### src/rtl/immediate_generator.sv
// immediate_generator: RV32I immediate decoder for the decode stage.
// Turns the decoder's right-aligned immediate field into the final 32-bit
// operand by sign-extending or shifting it according to the opcode. The
// result is also held in a register for the next pipeline stage.
//
// Ports:
//   clk      in   1   system clock, imm_q updates on the rising edge
//   reset    in   1   asynchronous active-high reset, clears imm_q only
//   raw_imm  in  32   right-aligned immediate field; bits above the field are ignored
//   opcode   in   7   instruction bits [6:0]
//   imm      out 32   combinational final immediate
//   imm_fmt  out  3   combinational format code (0 none, 1 I, 2 S, 3 B, 4 U, 5 J)
//   imm_q    out 32   imm registered on clk
module immediate_generator (
  input  logic        clk,
  input  logic        reset,
  input  logic [31:0] raw_imm,
  input  logic [6:0]  opcode,
  output logic [31:0] imm,
  output logic [2:0]  imm_fmt,
  output logic [31:0] imm_q
);

  localparam int unsigned XLEN = 32;
  localparam int unsigned FMTW = 3;

  localparam logic [6:0] OP_JALR   = 7'b1100111;
  localparam logic [6:0] OP_LOAD   = 7'b0000011;
  localparam logic [6:0] OP_ITYPE  = 7'b0010011;
  localparam logic [6:0] OP_FENCE  = 7'b0001111;
  localparam logic [6:0] OP_ENV    = 7'b1110011;
  localparam logic [6:0] OP_STORE  = 7'b0100011;
  localparam logic [6:0] OP_BRANCH = 7'b1100011;
  localparam logic [6:0] OP_LUI    = 7'b0110111;
  localparam logic [6:0] OP_AUIPC  = 7'b0010111;
  localparam logic [6:0] OP_JAL    = 7'b1101111;

  localparam logic [FMTW-1:0] FMT_NONE = FMTW'(0);
  localparam logic [FMTW-1:0] FMT_I    = FMTW'(1);
  localparam logic [FMTW-1:0] FMT_S    = FMTW'(2);
  localparam logic [FMTW-1:0] FMT_B    = FMTW'(3);
  localparam logic [FMTW-1:0] FMT_U    = FMTW'(4);
  localparam logic [FMTW-1:0] FMT_J    = FMTW'(5);

  // Full 7-bit opcode match selects the format; unknown opcodes give zero.
  always_comb begin
    imm     = '0;
    imm_fmt = FMT_NONE;
    case (opcode)
      OP_JALR, OP_LOAD, OP_ITYPE, OP_FENCE, OP_ENV: begin
        imm_fmt = FMT_I;
        imm     = {{20{raw_imm[11]}}, raw_imm[11:0]};
      end
      OP_STORE: begin
        imm_fmt = FMT_S;
        imm     = {{20{raw_imm[11]}}, raw_imm[11:0]};
      end
      OP_BRANCH: begin
        // bit 0 is passed through; the decoder already aligned the offset
        imm_fmt = FMT_B;
        imm     = {{19{raw_imm[12]}}, raw_imm[12:0]};
      end
      OP_LUI, OP_AUIPC: begin
        imm_fmt = FMT_U;
        imm     = {raw_imm[19:0], 12'b0};
      end
      OP_JAL: begin
        imm_fmt = FMT_J;
        imm     = {{11{raw_imm[20]}}, raw_imm[20:0]};
      end
      default: begin
        imm_fmt = FMT_NONE;
        imm     = '0;
      end
    endcase
  end

  // Pipeline copy of the immediate, no enable.
  always_ff @(posedge clk or posedge reset) begin
    if (reset) imm_q <= XLEN'(0);
    else       imm_q <= imm;
  end

endmodule

### config.mk
export PLATFORM = asap7
export DESIGN_NAME = immediate_generator
export DESIGN_NICKNAME = d
export VERILOG_FILES = /design/src/rtl/immediate_generator.sv
export SDC_FILE = /design/constraint.sdc
export NUM_CORES = 1
export LEC_CHECK = 0
export ABC_AREA = 1
export BUFFER_PORTS_ARGS = -buffer_cell BUFx2_ASAP7_75t_R
export CORE_ASPECT_RATIO = 0.9
export CORE_MARGIN = 1.5
export CORE_UTILIZATION = 53
export CORNER = BC
export CTS_CLUSTER_DIAMETER = 10
export CTS_CLUSTER_SIZE = 40
export DETAILED_ROUTE_END_ITERATION = 12
export PLACE_DENSITY = 0.92
export SYNTH_ARGS = -nofsm -noshare
export SYNTH_HDL_FRONTEND = slang
export SYNTH_SLANG_ARGS = --single-unit
### constraint.sdc
# times in ps, capacitances in fF
create_clock -name clk -period 260 [get_ports clk]
set_clock_uncertainty 15 [all_clocks]
set_input_delay 13 -clock clk [delete_from_list [all_inputs] [get_ports clk]]
set_output_delay 13 -clock clk [all_outputs]
set_load 1 [all_outputs]
==> results.txt, run 1 <==
outcome -> finished clean
Hold Path Class -> in -> reg
CP max FO -> 20
CTS tree -> done
Multi-input gate area -> 14.22 um2
Setup TNS -> 0 ps
Post-Syn Area -> 30.46 um2
Cell variety after synth -> 25
max-cap violation count -> 0
post-route ant nets -> 0
Clock H-tree levels -> 2
period utilization -> 0.8219
final setup fails -> 0
CP endpoint kind -> output pin
CTS resizes -> 0
setup bufs post-CTS -> 0
DR WL M4 -> 86 um
Seq/Total Area, Yosys -> 0.3983
hold_buf cts -> 53
Max rail drop VDD -> 2.112 mV
first-pass GRT wire length -> 1.183 mm
Bufs on Longest Clock Path -> 2
clock-pin slew on the worst setup and hold paths -> 22 ps
min Tclk post-route -> 213.7 ps
port bufs -> 96
post-route cell area -> 43.93 um2
GP Congestion -> 0.5248
RSZ-0062 raised after global routing -> false
Worst-Margin Slew -> 194.1 ps
Synth-to-Final Area Change -> 44.23%
#FFs+latches synth -> 32
Diodes inserted -> 0
vias in the first global route -> 2281
total grt overflow -> 0
total CTS buffers -> 5
Final #Nets -> 409
overall power -> 0.0003596 W
Tot GR Track Use -> 0.08510
max reg flops -> 32
Startpoint Class -> input port
Top Registers -> imm_q (32)
WL/cell -> 1.774 um
Initial Util -> 0.5466
WL M2 -> 226 um
Remaining DRCs -> 0
register area -> 12.13 um2
chip width -> 10.99 um
vias -> 2379
ratio of cells with drive above 1 in the final layout -> 0.5393
FP Rows -> 26
Vias/cell -> 5.651
fin. max-slew vios -> 0
Power Density -> 8185 nW/um2
maximum clock rate -> 4680 MHz
die area -> 112.0 um2
core area -> 55.72 um2
total iterations of the first detailed-routing run -> 4
largest net degree at the start of global routing -> 33
slew margin rel. -> 0.3933
cells after synthesis -> 189
Area after DPL -> 39.06 um2
final wirelength -> 747 um
die height -> 10.19 um
CP required -> 232 ps
critical path class -> in -> out
initial DRC count -> 20
clock sinks -> 32
Leak -> 23.33 nW
wire length on M3 -> 380 um
# IOs -> 108
placed wire-length estimate -> 544.6 um
Mean Syn Cell Area -> 0.1612 um2
CTS root buffer -> BUFx2
fin util -> 0.7883
fillers -> 219
final hold viol count -> 0
Largest Register -> imm_q
CP arrival -> 186 ps
Synth Warn # -> 1
[cells in the mapped netlist (all sizes together)]
master	count	share of area
OA21	2	0.0067
NOR3	1	0.0096
OAI21	2	0.0077
DFFASRHQN	32	0.40
OR4	1	0.0034
AOI21	31	0.12
NAND3	23	0.21
TIEHI	1	0.0014
INV	54	0.079
BUF	11	0.055
XNOR2	1	0.0053
AND3	10	0.033
AO21	1	0.0029
NAND2	9	0.035
NOR2	9	0.030
AND2	1	0.0029
[routing by layer]
layer | part of all wire | global-route usage
M7 | 0 | 0
M6 | 0 | 0
M5 | 0.071 | 0.03708
M4 | 0.12 | 0.03165
M3 | 0.51 | 0.1842
M2 | 0.30 | 0.1610
[area by class of cell]
| type | instances | area share |
|---|---|---|
| tie cells | 32 | 0.03186 |
| clock buffers | 8 | 0.02290 |
| flip-flops and latches | 32 | 0.2761 |
| multi-input cells | 91 | 0.3236 |
| repair buffers | 152 | 0.2559 |
| well taps | 52 | 0.03452 |
| inverters | 54 | 0.05509 |
[cells in the final DEF, fill, tap and decap left out, types with 5 or more instances in the layout]
master	n
NAND3x2	21
NOR2x1	7
TIEHIx1	32
AOI21x1	31
DFFASRHQNx1	32
NAND2x2	5
AND3x1	9
INVx1	50
BUFx2	154
[logic make-up (layout without fill, tap and decap cells)]
logic type,count (synthesis),count (layout),synth area share
xor+xnor,1,1,0.005266
compound gates,36,36,0.1360
simple gates,54,54,0.3250
flops,32,32,0.3983
buf+inv,65,214,0.1340
other cells,1,32,0.001436
[worst max-delay path, cell delays in order]
cell	delay, ps
BUFx2	14
AND2x2	21
NAND2x2	10
NOR2x1	12
NOR2x2	13
NAND2x2	11
OAI21x1	9
BUFx6f	33
NAND3x2	20
BUFx2	18
[final timing paths]
check | from | end | slack, ps | cells past startpoint
setup / recovery | opcode[0] | imm[29] | 46 | 10
hold / removal | raw_imm[11] | imm_q[11] | 0.6 | 5
max in group asynchronous | reset | imm_q[13] | 193 | 2
min in group asynchronous | reset | imm_q[6] | 8 | 2
[stage by stage]
step	setup slack, ps	hold WS (ps)	cells
after global routing	39.98	0.3975	421
after CTS	50.91	0.9189	421
final	46.30	0.5596	421
after detailed placement	51.10	12.87	360
after floorplan	101.2	-0.7261	220
after global placement	51.24	12.76	360
[report_power, final]
group / leakage, nW / switching [W] / internal (W) / total [W]
clock: 0.826 / 0.0000625 / 0.0000947 / 0.000157
combinational: 19.3 / 0.0000478 / 0.0000406 / 0.0000883
sequential: 3.23 / 0.00000158 / 0.000112 / 0.000114
total: 23.3 / 0.000112 / 0.000248 / 0.000360
Power figures use the tool's default switching activity.
==> run 2, diff against run 1 <==
--- a/config.mk
+++ b/config.mk
@@ -5,16 +5,16 @@
 export SDC_FILE = /design/constraint.sdc
 export NUM_CORES = 1
 export LEC_CHECK = 0
-export ABC_AREA = 1
+export ABC_AREA = 0
 export BUFFER_PORTS_ARGS = -buffer_cell BUFx2_ASAP7_75t_R
 export CORE_ASPECT_RATIO = 0.9
 export CORE_MARGIN = 1.5
-export CORE_UTILIZATION = 53
+export CORE_UTILIZATION = 47
 export CORNER = BC
 export CTS_CLUSTER_DIAMETER = 10
 export CTS_CLUSTER_SIZE = 40
 export DETAILED_ROUTE_END_ITERATION = 12
-export PLACE_DENSITY = 0.92
+export PLACE_DENSITY = 0.86
 export SYNTH_ARGS = -nofsm -noshare
 export SYNTH_HDL_FRONTEND = slang
 export SYNTH_SLANG_ARGS = --single-unit
==> constraint.sdc (replaced) <==
# times in ps, capacitances in fF
create_clock -name clk -period 210 [get_ports clk]
set_clock_uncertainty 15 [all_clocks]
set_input_delay 10.5 -clock clk [delete_from_list [all_inputs] [get_ports clk]]
set_output_delay 10.5 -clock clk [all_outputs]
set_load 1 [all_outputs]
==> run 2 against run 1 <==
- largest power group is now registers
- highest routed layer unchanged
- core utilization is 3.0 points lower
- sequential power is 37% higher
- largest cell class is now registers
- die area is 1.1% lower
- critical path type unchanged
- design area is 8.1% lower
==> results.txt, run 2 <==
CP arrival -> 164 ps (-22 ps)
port bufs -> 96 (unchanged)
Bufs on Longest Clock Path -> 2 (unchanged)
Max rail drop VDD -> 3.598 mV (+70%)
slew margin rel. -> 0.7685 (+0.3752)
clock power share -> 0.352 (-0.085)
Initial Util -> 0.5000 (-0.04659)
period utilization -> 0.9029
CP required -> 185 ps (-48 ps)
max reg flops -> 32 (unchanged)
clock sinks -> 32 (unchanged)
Psw -> 0.0001446 W (+29%)
vias -> 2283 (-4.0%)
CTS resizes -> 0 (unchanged)
core area -> 53.22 um2 (-4.5%)
CP endpoint kind -> output pin
Clock H-tree levels -> 2 (unchanged)
total CTS buffers -> 5 (unchanged)
initial DRC count -> 32 (+60%)
WHS -> 4.111 ps (+3.552 ps)
hold path start -> raw_imm[15]
max-cap violation count -> 0 (unchanged)
Final #Nets -> 389 (-4.9%)
Logic pwr share -> 0.294 (+0.048)
largest net degree at the start of global routing -> 33 (unchanged)
chip width -> 10.93 um (-0.54%)
Cell variety after synth -> 23 (-8.0%)
final setup fails -> 0 (unchanged)
#FFs+latches synth -> 32 (unchanged)
Diodes inserted -> 0 (unchanged)
Seq pwr share -> 0.354 (+0.037)
largest cells by area after synthesis -> DFFASRHQNx1 46%, AO31x2 18%, INVx1 6.1%, AND2x2 5.6%, AO22x1 4.4%
final hold viol count -> 0 (unchanged)
total grt overflow -> 0 (unchanged)
CP max FO -> 21 (+5.0%)
die height -> 10.14 um (-0.52%)
GP Congestion -> 0.5251 (about the same)
commonest cells in the netlist -> 37 x INVx1, 32 x DFFASRHQNx1, 20 x AO31x2, 17 x AND2x2, 13 x AO21x1
die area -> 110.8 um2 (-1.1%)
CTS tree -> done
Worst-Margin Slew -> 74.07 ps (-120.1 ps)
Hold Path Depth -> 5 (unchanged)
Post-Syn Area -> 26.61 um2 (-13%)
Seq/Total Area, Yosys -> 0.4559 (+0.05761)
Hold Path Class -> in -> reg
WL M2 -> 225 um (-0.44%)
# IOs -> 108 (unchanged)
critical path class -> in -> out
Synth-to-Final Area Change -> 51.67%
final wirelength -> 688 um (-7.9%)
Mean Syn Cell Area -> 0.1632 um2 (+1.3%)
placed wire-length estimate -> 516.2 um (-5.2%)
Synth Warn # -> 1 (unchanged)
ratio of cells with drive above 1 in the final layout -> 0.6017 (+0.06242)
most common cell after layout, fill and taps aside -> BUFx2
outcome -> finished clean
DR WL M4 -> 66 um (-23%)
CTS root buffer -> BUFx2
total iterations of the first detailed-routing run -> 4 (unchanged)
Largest Register -> imm_q
WL/cell -> 1.724 um (-2.8%)
sw frac -> 0.3275 (+0.01638)
FP Rows -> 25 (-3.8%)
dpl ws -> 22.14 ps (-28.96 ps)
Int Power -> 0.0002969 W (+20%)
Top Registers -> imm_q (32)
min Tclk post-route -> 189.6 ps
clock-pin slew on the worst setup and hold paths -> 21 ps (about the same)
maximum clock rate -> 5274 MHz
Startpoint Class -> input port
Vias/cell -> 5.722 (+1.3%)
cells after synthesis -> 163 (-14%)
Tot GR Track Use -> 0.07480 (-0.01031)
Power Density -> 10940 nW/um2 (+34%)
Final WS setup -> 20.40 ps (-25.90 ps)
RSZ-0062 raised after global routing -> false
fin. max-slew vios -> 0 (unchanged)
post-route ant nets -> 0 (unchanged)
Leak -> 20.13 nW (-14%)
first-pass GRT wire length -> 1.056 mm (-11%)
vias in the first global route -> 2152 (-5.7%)
top cell type's share of synthesized area -> 0.4559 (+0.05761)
Setup TNS -> 0 ps (unchanged)
most frequent cells in the layout -> 157 x BUFx2, 37 x INVx1, 32 x DFFASRHQNx1, 32 x TIEHIx1, 20 x AO31x2
fin util -> 0.7584 (-0.02997)
Post-synth ARST share -> 1.000 (unchanged)
count leader, synth -> INVx1
ys flop type -> DFFASRHQNx1
Remaining DRCs -> 0 (unchanged)
Worst Hold Endpoint -> imm_q[15]
wire length on M3 -> 346 um (-8.9%)
area leader, netlist -> DFFASRHQNx1
-- run 2: cell types whose count changed in the layout (fill, tap and decap cells not counted), sizes merged, moves of 4 or more --
cell,delta
AO21,+12
AND3,-6
AOI21,-31
AND4,+4
NAND2,-9
AO31,+20
NAND3,-23
AND2,+16
AO22,+9
INV,-16
NOR2,-7
BUF,+5
-- run 2: power groups by stage --
stage	clock (W)	combinational [W]	sequential, W
CTS	0.000154	0.000129	0.000157
floorplan	0	0.0000705	0.000161
finish	0.000155	0.000130	0.000156
global placement	0	0.000108	0.000161
detailed placement	0	0.000109	0.000161
global route	0.000162	0.000136	0.000157
-- run 2: metal layers --
metal,track usage,share of wire
M2,0.1391,0.33
M7,0,0
M3,0.1603,0.50
M6,0,0
M4,0.02682,0.096
M5,0.03761,0.073
-- run 2: critical path: stages --
cell    delay [ps]
BUFx2           19
AND3x1          22
AND4x1          23
BUFx3           24
AO22x1          26
AO31x2          21
BUFx2           15
-- run 2: layout make-up --
class / instances / area (um2)
Clock buffer: 7 / 0.7144
Clock inverter: 1 / 0.07290
Fill cell: 222 / 12.86
Inverter: 37 / 1.618
Multi-Input combinational cell: 82 / 11.18
Sequential cell: 32 / 12.13
Tap cell: 50 / 1.458
Tie cell: 32 / 1.400
Timing Repair Buffer: 158 / 11.78
-- run 2: worst max-delay path by stage --
stage / slack, ps / endpoint / start
5_1_grt: 16 / imm[16] / opcode[2]
6_report: 20 / imm[16] / opcode[2]
2_1_floorplan: 44 / imm_q[12] / opcode[2]
3_5_place_dp: 22 / imm[16] / opcode[2]
4_1_cts: 22 / imm[16] / opcode[2]
3_3_place_gp: 24 / imm[25] / opcode[2]
-- run 2: repair_timing --
item,4_1_cts,5_1_grt
hold endpoints to repair,64,0
setup buffers,0,0
hold buffers,56,0
setup endpoints to repair,0,0
-- run 2: cell families after synthesis --
logic type | count (synthesis) | synth area share
AOI/OAI and AO/OA | 51 | 0.3101
buffers and inverters | 48 | 0.1222
DFF | 32 | 0.4559
and+or+nand+nor | 30 | 0.1036
xor gates and xnor gates | 1 | 0.006575
other | 1 | 0.001644
-- run 2: stage by stage --
step           std cells  cell area, um2  total power (W)
2_1_floorplan        194           27.96        0.0002313
3_3_place_gp         335           35.49        0.0002688
3_5_place_dp         335           35.49        0.0002701
4_1_cts              399           40.36        0.0004398
5_1_grt              399           40.36        0.0004545
6_report             399           40.36        0.0004416
